--- src/rtl/main_ctrl.sv ---
// Keypad command decoder: turns key press edges into one-cycle window/environment
// command pulses and holds the run/edit mode flag and the current view width.
module main_ctrl #(
  parameter int DEFAULT_WIDTH = 32,
  parameter int MIN_WIDTH     = 8,
  parameter int MAX_WIDTH     = 64
) (
  input  logic        clk,
  input  logic        rst,
  input  logic [15:0] keys,
  output logic [6:0]  win_ctrl_cmd,
  output logic [7:0]  envo_ctrl_cmd,
  output logic [7:0]  view_width,
  output logic        mode
);

  localparam logic [7:0] DEF_W = 8'(DEFAULT_WIDTH);
  localparam logic [7:0] MIN_W = 8'(MIN_WIDTH);
  localparam logic [7:0] MAX_W = 8'(MAX_WIDTH);

  logic [15:0] key_prev_q, key_prev_d;
  logic        mode_q, mode_d;
  logic [6:0]  win_q, win_d;
  logic [7:0]  envo_q, envo_d;
  logic [7:0]  width_q, width_d;
  logic [15:0] press;
  logic        edit;

  always_comb begin
    press      = keys & ~key_prev_q;
    edit       = ~mode_q;
    key_prev_d = keys;
    mode_d     = mode_q ^ press[10];
    width_d    = width_q;
    win_d      = '0;
    envo_d     = '0;

    win_d[3:0] = press[3:0];

    // Edit-only commands are gated by the mode held before this edge's toggle.
    if (edit) begin
      envo_d[3:0] = press[7:4];
      envo_d[4]   = press[8];
      envo_d[5]   = press[11];
      envo_d[6]   = press[9];
      envo_d[7]   = press[15];
    end

    if (press[14]) begin
      win_d[6] = 1'b1;
      width_d  = DEF_W;
    end else if (press[12] && !press[13]) begin
      win_d[4] = 1'b1;
      width_d  = (width_q > MIN_W) ? (width_q >> 1) : width_q;
    end else if (press[13] && !press[12]) begin
      win_d[5] = 1'b1;
      width_d  = (width_q < MAX_W) ? (width_q << 1) : width_q;
    end
  end

  always_ff @(posedge clk) begin
    if (!rst) begin
      key_prev_q <= keys;
      mode_q     <= 1'b0;
      win_q      <= '0;
      envo_q     <= '0;
      width_q    <= DEF_W;
    end else begin
      key_prev_q <= key_prev_d;
      mode_q     <= mode_d;
      win_q      <= win_d;
      envo_q     <= envo_d;
      width_q    <= width_d;
    end
  end

  assign win_ctrl_cmd  = win_q;
  assign envo_ctrl_cmd = envo_q;
  assign view_width    = width_q;
  assign mode          = mode_q;

endmodule

--- config.mk ---
export PLATFORM = asap7
export DESIGN_NAME = main_ctrl
export DESIGN_NICKNAME = d
export VERILOG_FILES = /design/src/rtl/main_ctrl.sv
export SDC_FILE = /design/constraint.sdc
export NUM_CORES = 1
export LEC_CHECK = 0
export ABC_AREA = 0
export BUFFER_PORTS_ARGS = -buffer_cell BUFx2_ASAP7_75t_R
export CORE_AREA = 1 1 7.1 7.3
export CORNER = TC
export DETAILED_ROUTE_END_ITERATION = 12
export DIE_AREA = 0 0 8.1 8.3
export GPL_TIMING_DRIVEN = 0
export PLACE_DENSITY_LB_ADDON = 0.25
export SLEW_MARGIN = 20
export SYNTH_ARGS = -nofsm -noshare
export SYNTH_HDL_FRONTEND = slang
export SYNTH_SLANG_ARGS = --single-unit
export TNS_END_PERCENT = 1
--- constraint.sdc ---
# times in ps, capacitances in fF
create_clock -name clk -period 480 [get_ports clk]
set_clock_uncertainty 5 [all_clocks]
set_input_delay 24 -clock clk [delete_from_list [all_inputs] [get_ports clk]]
set_output_delay 24 -clock clk [all_outputs]
set_load 1 [all_outputs]
---- Word-level counts from Yosys, hierarchy flattened ----
Index checks and enable logic that the tools add are counted.
word-level totals
  bits of input ports ..................... 18
  output and inout bits ................... 24
  bits in registers ....................... 40
cells by class
  reduce and logical (&&, ||, !) cells .... 10
  bitwise logic cells ..................... 4
  equality and inequality tests ........... 1
  $lt $le $gt $ge ......................... 2
  multiplexer cells ....................... 7
operators by type and width
  cell                                                                     count
  8-bit 2-to-1 mux                                                         4
  16-bit AND                                                               1
  16-bit inverter                                                          1
  8-bit by 4-bit > comparator with 1-bit output, second input constant     1
  8-bit by 7-bit < comparator with 1-bit output, second input constant     1
  2-bit nonzero test                                                       2
  2-bit OR reduction                                                       2
  1-bit 2-to-1 mux                                                         3
  3-bit AND reduction                                                      1
  3-bit OR reduction                                                       1
  1-bit logical AND                                                        2
  1-bit logical NOT                                                        2
  2-bit by 1-bit inequality test with 1-bit output, second input constant  1
  1-bit inverter                                                           1
  1-bit bitwise XOR                                                        1

---- Longest topological paths before layout ----
Gate-level depths: netlist of run 1.
  depth in word-level cells ............... 6
  depth in mapped cells ................... 5
  depth with buffers taken out ............ 4

---- Least setup slack after synthesis of run 1 ----
OpenSTA, ideal clock, no wires.
  path kind ............................... reg2reg
  from .................................... register width_q[4], in the netlist view_width[4]
  to ...................................... register width_q[5], in the netlist view_width[5]
  data required time ...................... 454.9 ps
  slack ................................... 220.7 ps
  library setup time ...................... 20.1 ps
  arrival time ............................ 234.2 ps
  buffers on the path ..................... 0
  clock period less this slack ............ 259.3 ps
  stages on the path, launching flop included .. 5
  cell sequence ........................... DFFHQNx1 AND4x1 AOI211x1 NOR2x2 OA31x2
between the ends
  word-level cells in the longest chain between the ends .. 3
ends and longest elaborated chain
  item                                                                                       line  text
  start: declaration                                                                         25    logic [7:0] width_q, width_d;
  start signal: assignment                                                                   73    width_q <= width_d;
  8-bit by 4-bit > comparator with 1-bit output (tied with other cells)                      54    width_d = (width_q > MIN_W) ? (width_q >> 1) : width_q;
  2-bit by 1-bit inequality test with 1-bit output (no source line) (tied with other cells)  --
  3-bit AND reduction (no source line) / 8-bit 2-to-1 mux (equally long branches)            --
Several ways; a longest one is shown, not always the timed one. The select of a mux whose other input is x is not followed.
A chain may end at the register's enable or synchronous reset.

---- Worst setup path after layout of run 1 ----
  from .................................... register key_prev_q[12]
  to ...................................... register width_q[5], in the netlist view_width[5]
between the ends
  word-level cells in the longest chain between the ends .. 6
ends and longest elaborated chain
  item                                  line  text
  start: declaration                    21    logic [15:0] key_prev_q, key_prev_d;
  start signal: assignment              63    key_prev_q <= keys;
  start signal: assignment              69    key_prev_q <= key_prev_d;
  16-bit inverter *                     30    press = keys & ~key_prev_q;
  16-bit AND *                          30
  1-bit logical NOT                     55    end else if (press[13] && !press[12]) begin
  1-bit logical AND                     55
  2-bit nonzero test (no source line)   --
  3-bit AND reduction (no source line)  --
Every way passes the cells marked *; elsewhere a longest branch is shown, timed or not.

==> results.toml, run 1 <==
[global_route]
grt-ovfl-total = 0
grt_pass1_wl_um = 656
grt_max_degree = 15
grt_pass1_vias = 1553
track_usage_pct = 7.64

[place]
preCtsSetupSlack_ps = 195
globalplace.congestion = 0.529
portBuffers = 41
dp_hpwl_um = 250
placed_cell_area_um2 = 23.9

[critical_path]
crit_fanout = 10
end_kind = "register"
critical_path_class = "reg2reg"
crit_path_start_kind = "register"
critPathRequiredTime_ps = 522
arrival_ps = 334

[timing]
fmax_mhz = 3420
final_max_slew_viol_count = 0
final.setup.worst_slack_ps = 188
worstMarginPinSlew_ps = 130
grt_setup_unrepaired = "false"
max_slew_margin_pct = 59.3
finalCritPeriodShare_pct = 60.9
fin_setup_tns_ps = 0
hold_viol_final = 0
finalSetupViolCount = 0
period_needed_ps = 292

[detailed_routing]
ant_nets = 0
wl_per_cell_um = 1.40
drt_first_pass_iters = 2
via_per_inst = 5.54
dr_total_vias = 1523
drc_errors = 0
routed_wl_um = 385
drtIter0Drc = 42

[clock_tree]
ctsResizeCount = 0
cts_tree = "built"
cts_buffers = 5
root_buffer = "BUFx2"
clock-sinks = 40
cts_htree_levels = 2
cts_buffer_depth = 2
clkLatencyLatePin_ps = 55
clk_pin_slew_ps = 38

[logic_synthesis]
ys_ff_latch = 40
yosysUniqueCellTypes = 21
synth.most_common_cell = "DFFHQNx1"
async_reset_ff_share_pct = 0
yosysTopAreaCellShare_pct = 59.7
syn_nets = 149
yosys_warnings = 1
syn_avg_cell_area_um2 = 0.149
syn_area_um2 = 19.5
synth_top_flop_cell = "DFFHQNx1"
yosysSeqAreaShare_pct = 59.7
ys_top_cells_by_count = "DFFHQNx1, INVx1, AND4x1"
yosysTopAreaCell = "DFFHQNx1"
synthTopCellsByArea = "DFFHQNx1, AND4x1, INVx1"
netlist_instances = 131

[floorplan]
die_y_um = 8.30
io_pins = 42
initial_core_util_pct = 52.0
die_x_um = 8.10
die-area_um2 = 67.2
row_count = 23
coreArea_um2 = 37.6

[power_and_ir_drop]
power.density_nw_per_um2 = 6950
ir_drop_v = 0.00248
total_leakage_power_nw = 24.5
fin_total_pwr_mw = 0.198

[layout]
syn2layout_area_growth_pct = 45.5
diodes = 0
nets = 246
design_area_um2 = 28.4
drive_gt1_share_pct = 51.5

[run_status]
status = "complete, no violations"

[flow_run]
cap_violations = 0

[hold_path]
hold_class = "in2reg"
[where the power goes]
part | total, mW | switching [mW] | leakage [nW] | internal [mW]
Clock | 0.0688 | 0.0351 | 1.29 | 0.0336
Combinational | 0.0257 | 0.0115 | 14.2 | 0.0142
Sequential | 0.103 | 0.00244 | 9.01 | 0.101
Total | 0.198 | 0.0491 | 24.5 | 0.149
[metal layers]
| layer | wire length, um | part of all wire, % | GRT usage (%) |
|---|---|---|---|
| M3 | 186 | 48 | 15.9 |
| M7 | 0 | 0 | 0 |
| M2 | 137 | 36 | 14.3 |
| M6 | 0 | 0 | 0 |
| M4 | 35 | 9.1 | 3.54 |
| M5 | 25 | 6.5 | 3.88 |
[sequential cells by signal, indices dropped and copies added (netlist names)]
register / count
envo_ctrl_cmd: 8
mode: 1
view_width: 8
win_ctrl_cmd: 7
key_prev_q: 16
[critical path: stages, from the launching register on]
cell and delay (ps):
DFFHQNx1 80, NAND2x1 51, AOI211x1 59, NOR2x2 48, OA31x2 40
[logic make-up (layout without fill, tap and decap cells)]
logic type / count (synthesis) / count (layout) / share of synthesized area, %
flip-flops: 40 / 40 / 59.7
AO/OA/AOI/OAI: 18 / 18 / 11.6
buffers and inverters: 30 / 128 / 7.16
AND/OR/NAND/NOR: 43 / 43 / 21.6
[layout by cell type (no fill, tap or decap)]
cell / netlist / final
NAND2x1: 3 / 3
OR4x1: 1 / 1
BUFx2: 3 / 98
OAI21x1: 5 / 5
OR4x2: 4 / 4
AND4x2: 2 / 2
AOI211x1: 1 / 1
AND2x2: 1 / 1
AND3x1: 7 / 7
AO31x2: 1 / 1
INVx1: 27 / 27
NOR2x1: 1 / 1
INVx6: 0 / 1
DFFHQNx1: 40 / 40
OA31x2: 1 / 1
INVx3: 0 / 1
OR2x2: 1 / 1
NOR2x2: 1 / 1
BUFx24: 0 / 1
AND4x1: 14 / 14
AOI21x1: 3 / 3
AO21x1: 1 / 1
OR3x1: 8 / 8
OA21x2: 6 / 6
[worst paths after layout]
kind | startpoint | end | slack [ps] | depth (start not counted)
worst max register to register | key_prev_q[12]$_DFF_P_ | view_width[5]$_SDFFE_PP1P_ | 188 | 4
worst min-delay path | keys[12] | key_prev_q[12]$_DFF_P_ | 6 | 3
worst min register to register | key_prev_q[15]$_DFF_P_ | envo_ctrl_cmd[7]$_SDFF_PP0_ | 42 | 1
worst max-delay path | key_prev_q[12]$_DFF_P_ | view_width[5]$_SDFFE_PP1P_ | 188 | 4
[repair_timing]
action,in CTS,in global routing
setup buffers,0,0
hold buffers,49,0
endpoints found under the hold margin,30,0
[per-stage QoR]
stage / hold WS, ps / util, % / instances
2_1_floorplan: 8.39 / - / 131
3_3_place_gp: 25.8 / 63.5 / 218
3_5_place_dp: 26.0 / 63.5 / 218
4_1_cts: 4.89 / 75.7 / 275
5_1_grt: 3.82 / 75.7 / 275
6_report: 6.18 / 75.7 / 275
[cell type report]
| type | instances | area [um^2] |
|---|---|---|
| tap | 46 | 1.34 |
| buffer | 3 | 0.219 |
| inverter | 27 | 1.18 |
| fill | 178 | 9.13 |
| clock buffer | 6 | 0.802 |
| multi-input combinational | 61 | 6.47 |
| sequential | 40 | 11.7 |
| clock inverter | 2 | 0.190 |
| timing repair buffer | 90 | 6.56 |
Note: power is estimated with default switching activity, not from simulation.
==> inputs of run 2 (changes only) <==
--- a/config.mk
+++ b/config.mk
@@ -7,10 +7,10 @@
 export LEC_CHECK = 0
 export ABC_AREA = 0
 export BUFFER_PORTS_ARGS = -buffer_cell BUFx2_ASAP7_75t_R
-export CORE_AREA = 1 1 7.1 7.3
+export CORE_AREA = 1 1 7.3 7.5
 export CORNER = TC
 export DETAILED_ROUTE_END_ITERATION = 12
-export DIE_AREA = 0 0 8.1 8.3
+export DIE_AREA = 0 0 8.3 8.5
 export GPL_TIMING_DRIVEN = 0
 export PLACE_DENSITY_LB_ADDON = 0.25
 export SLEW_MARGIN = 20
==> constraint.sdc (replaced) <==
# times in ps, capacitances in fF
create_clock -name clk -period 292 [get_ports clk]
set_clock_uncertainty 5 [all_clocks]
set_input_delay 14.6 -clock clk [delete_from_list [all_inputs] [get_ports clk]]
set_output_delay 14.6 -clock clk [all_outputs]
set_load 1 [all_outputs]
==> run 2 against run 1 <==
Die area up 4.9%. Worst hold slack worse by 3.3 ps. Cell count up 1.8%. Highest routed layer unchanged. Critical endpoint is now view_width[3]$_SDFFE_PP0P_.
==> results.toml, run 2 (synthesis results as in run 1) <==
[run_status]
status = "complete, no violations"

[clock_tree]
cts_htree_levels = 2
root_buffer = "BUFx2"
clock-sinks = 40
clkLatencyLatePin_ps = 54
cts_buffers = 5
clk_pin_slew_ps = 38
cts_buffer_depth = 2
cts_tree = "built"

[timing]
max_slew_margin_pct = 78.5
period_needed_ps = 259
fin_setup_tns_ps = 0
hold_slack_ps = 2.90
finalSetupViolCount = 0
fmax_mhz = 3860
finalCritPeriodShare_pct = 88.7
final_max_slew_viol_count = 0
worstMarginPinSlew_ps = 68.8
grt_setup_unrepaired = "false"
hold_viol_final = 0

[power_and_ir_drop]
combinationalPowerShare_pct = 14.8
p_int_mw = 0.218
swShare_pct = 26.5
p_seq_share_pct = 57.3
clockPowerShare_pct = 27.8
p_sw_mw = 0.0784
power.density_nw_per_um2 = 10400
fin_total_pwr_mw = 0.296
ir_drop_v = 0.00309
total_leakage_power_nw = 24.5

[floorplan]
die_x_um = 8.30
die-area_um2 = 70.6
initial_core_util_pct = 50.2
coreArea_um2 = 38.9
die_y_um = 8.50
row_count = 23
io_pins = 42

[flow_run]
cap_violations = 0

[detailed_routing]
drtIter0Drc = 45
ant_nets = 0
wl_m4_um = 41
drt_first_pass_iters = 4
via_per_inst = 5.55
dr_total_vias = 1554
routed_wl_um = 400
drc_errors = 0
wl_m2_um = 138
wl_per_cell_um = 1.43
wl_m3_um = 194

[critical_path]
critical_path_class = "reg2reg"
worstPathCellList = "NAND2x1, AOI211x1, BUFx6f, OR4x2, OAI21x1"
crit_fanout = 10
arrival_ps = 293
crit_path_start = "key_prev_q[12]$_DFF_P_"
crit_path_start_kind = "register"
slowest_stage = "DFFHQNx1"
timing.rr.start = "key_prev_q[12]$_DFF_P_"
critPathRequiredTime_ps = 326
cpPeakStageDelay_ps = 78
cpLargestDelayFamily = "simple AND/OR/NAND/NOR gates"
end_kind = "register"
cp_num_buf_inv = 1

[place]
portBuffers = 41
dp_hpwl_um = 248
globalplace.congestion = 0.498

[layout]
diodes = 0
syn2layout_area_growth_pct = 46.0
nets = 251
largest_reg_flops = 16
drive_gt1_share_pct = 52.6
fillers = 184
final_util_pct = 73.4
final_cell_mix = "BUFx2, DFFHQNx1, INVx1"
regMostFlops = "key_prev_q"
mostFrequentLayoutCell = "BUFx2"

[hold_path]
hold_class = "in2reg"
hp-start = "keys[8]"

[global_route]
grt_pass1_wl_um = 661
track_usage_pct = 7.62
grt_pass1_vias = 1538
grt_max_degree = 14
grt-ovfl-total = 0
## run 2: cell types whose count changed in the layout (fill, tap and decap cells not counted), sizes merged
| cell | change |
|---|---|
| BUF | +5 |
## run 2: repair_timing
| action | CTS | global route |
|---|---|---|
| setup buffers | 0 | 1 |
| endpoints found under the setup margin | 0 | 6 |
| hold buffers | 52 | 1 |
| hold endpoints to repair | 30 | 1 |
| gates resized for setup | 0 | 0 |
## run 2: power by group through the flow
stage | clock (mW) | combinational, mW | sequential [mW]
finish | 0.0824 | 0.0439 | 0.170
global route | 0.0880 | 0.0460 | 0.170
CTS | 0.0836 | 0.0423 | 0.170
detailed placement | 0 | 0.0308 | 0.177
global placement | 0 | 0.0304 | 0.176
floorplan | 0 | 0.0191 | 0.176
## run 2: cell type report
type | count | area (um^2) | area share [%]
multi-input cells | 61 | 6.47 | 22.7
well taps | 46 | 1.34 | 4.70
plain buffers | 3 | 0.219 | 0.766
repair buffers | 95 | 7.00 | 24.5
flip-flops and latches | 40 | 11.7 | 40.9
inverters | 27 | 1.18 | 4.14
clock buffers | 6 | 0.481 | 1.69
clock inverters | 2 | 0.175 | 0.613
## run 2: tightest hold or removal path: stages
cell and delay [ps]:
BUFx2 15, BUFx2 17, BUFx2 17, BUFx2 19
## run 2: worst paths after layout
| path | slack (ps) | end | cells after the start |
|---|---|---|---|
| worst min register to register | 40 | win_ctrl_cmd[1]$_SDFF_PN0_ | 1 |
| worst max register to register | 33 | view_width[3]$_SDFFE_PP0P_ | 5 |
| worst max-delay path | 33 | view_width[3]$_SDFFE_PP0P_ | 5 |
| worst min-delay path | 3 | key_prev_q[8]$_DFF_P_ | 4 |
## run 2: stage by stage
stage / cells / setup slack (ps) / cell area (um^2)
finish: 280 / 33.0 / 28.5
global route: 280 / 28.0 / 28.5
CTS: 278 / 6.89 / 28.3
detailed placement: 218 / 5.48 / 23.9
global placement: 218 / 7.28 / 23.9
floorplan: 131 / 32.7 / 19.5
## run 2: metal layers
metal	vias to the layer above	share of wire, %	track usage (%)
M1	644	-	-
M2	774	35	14.4
M3	107	49	15.5
M4	29	10	3.51
M5	0	6.5	4.16
M6	0	0	0
M7	-	0	0
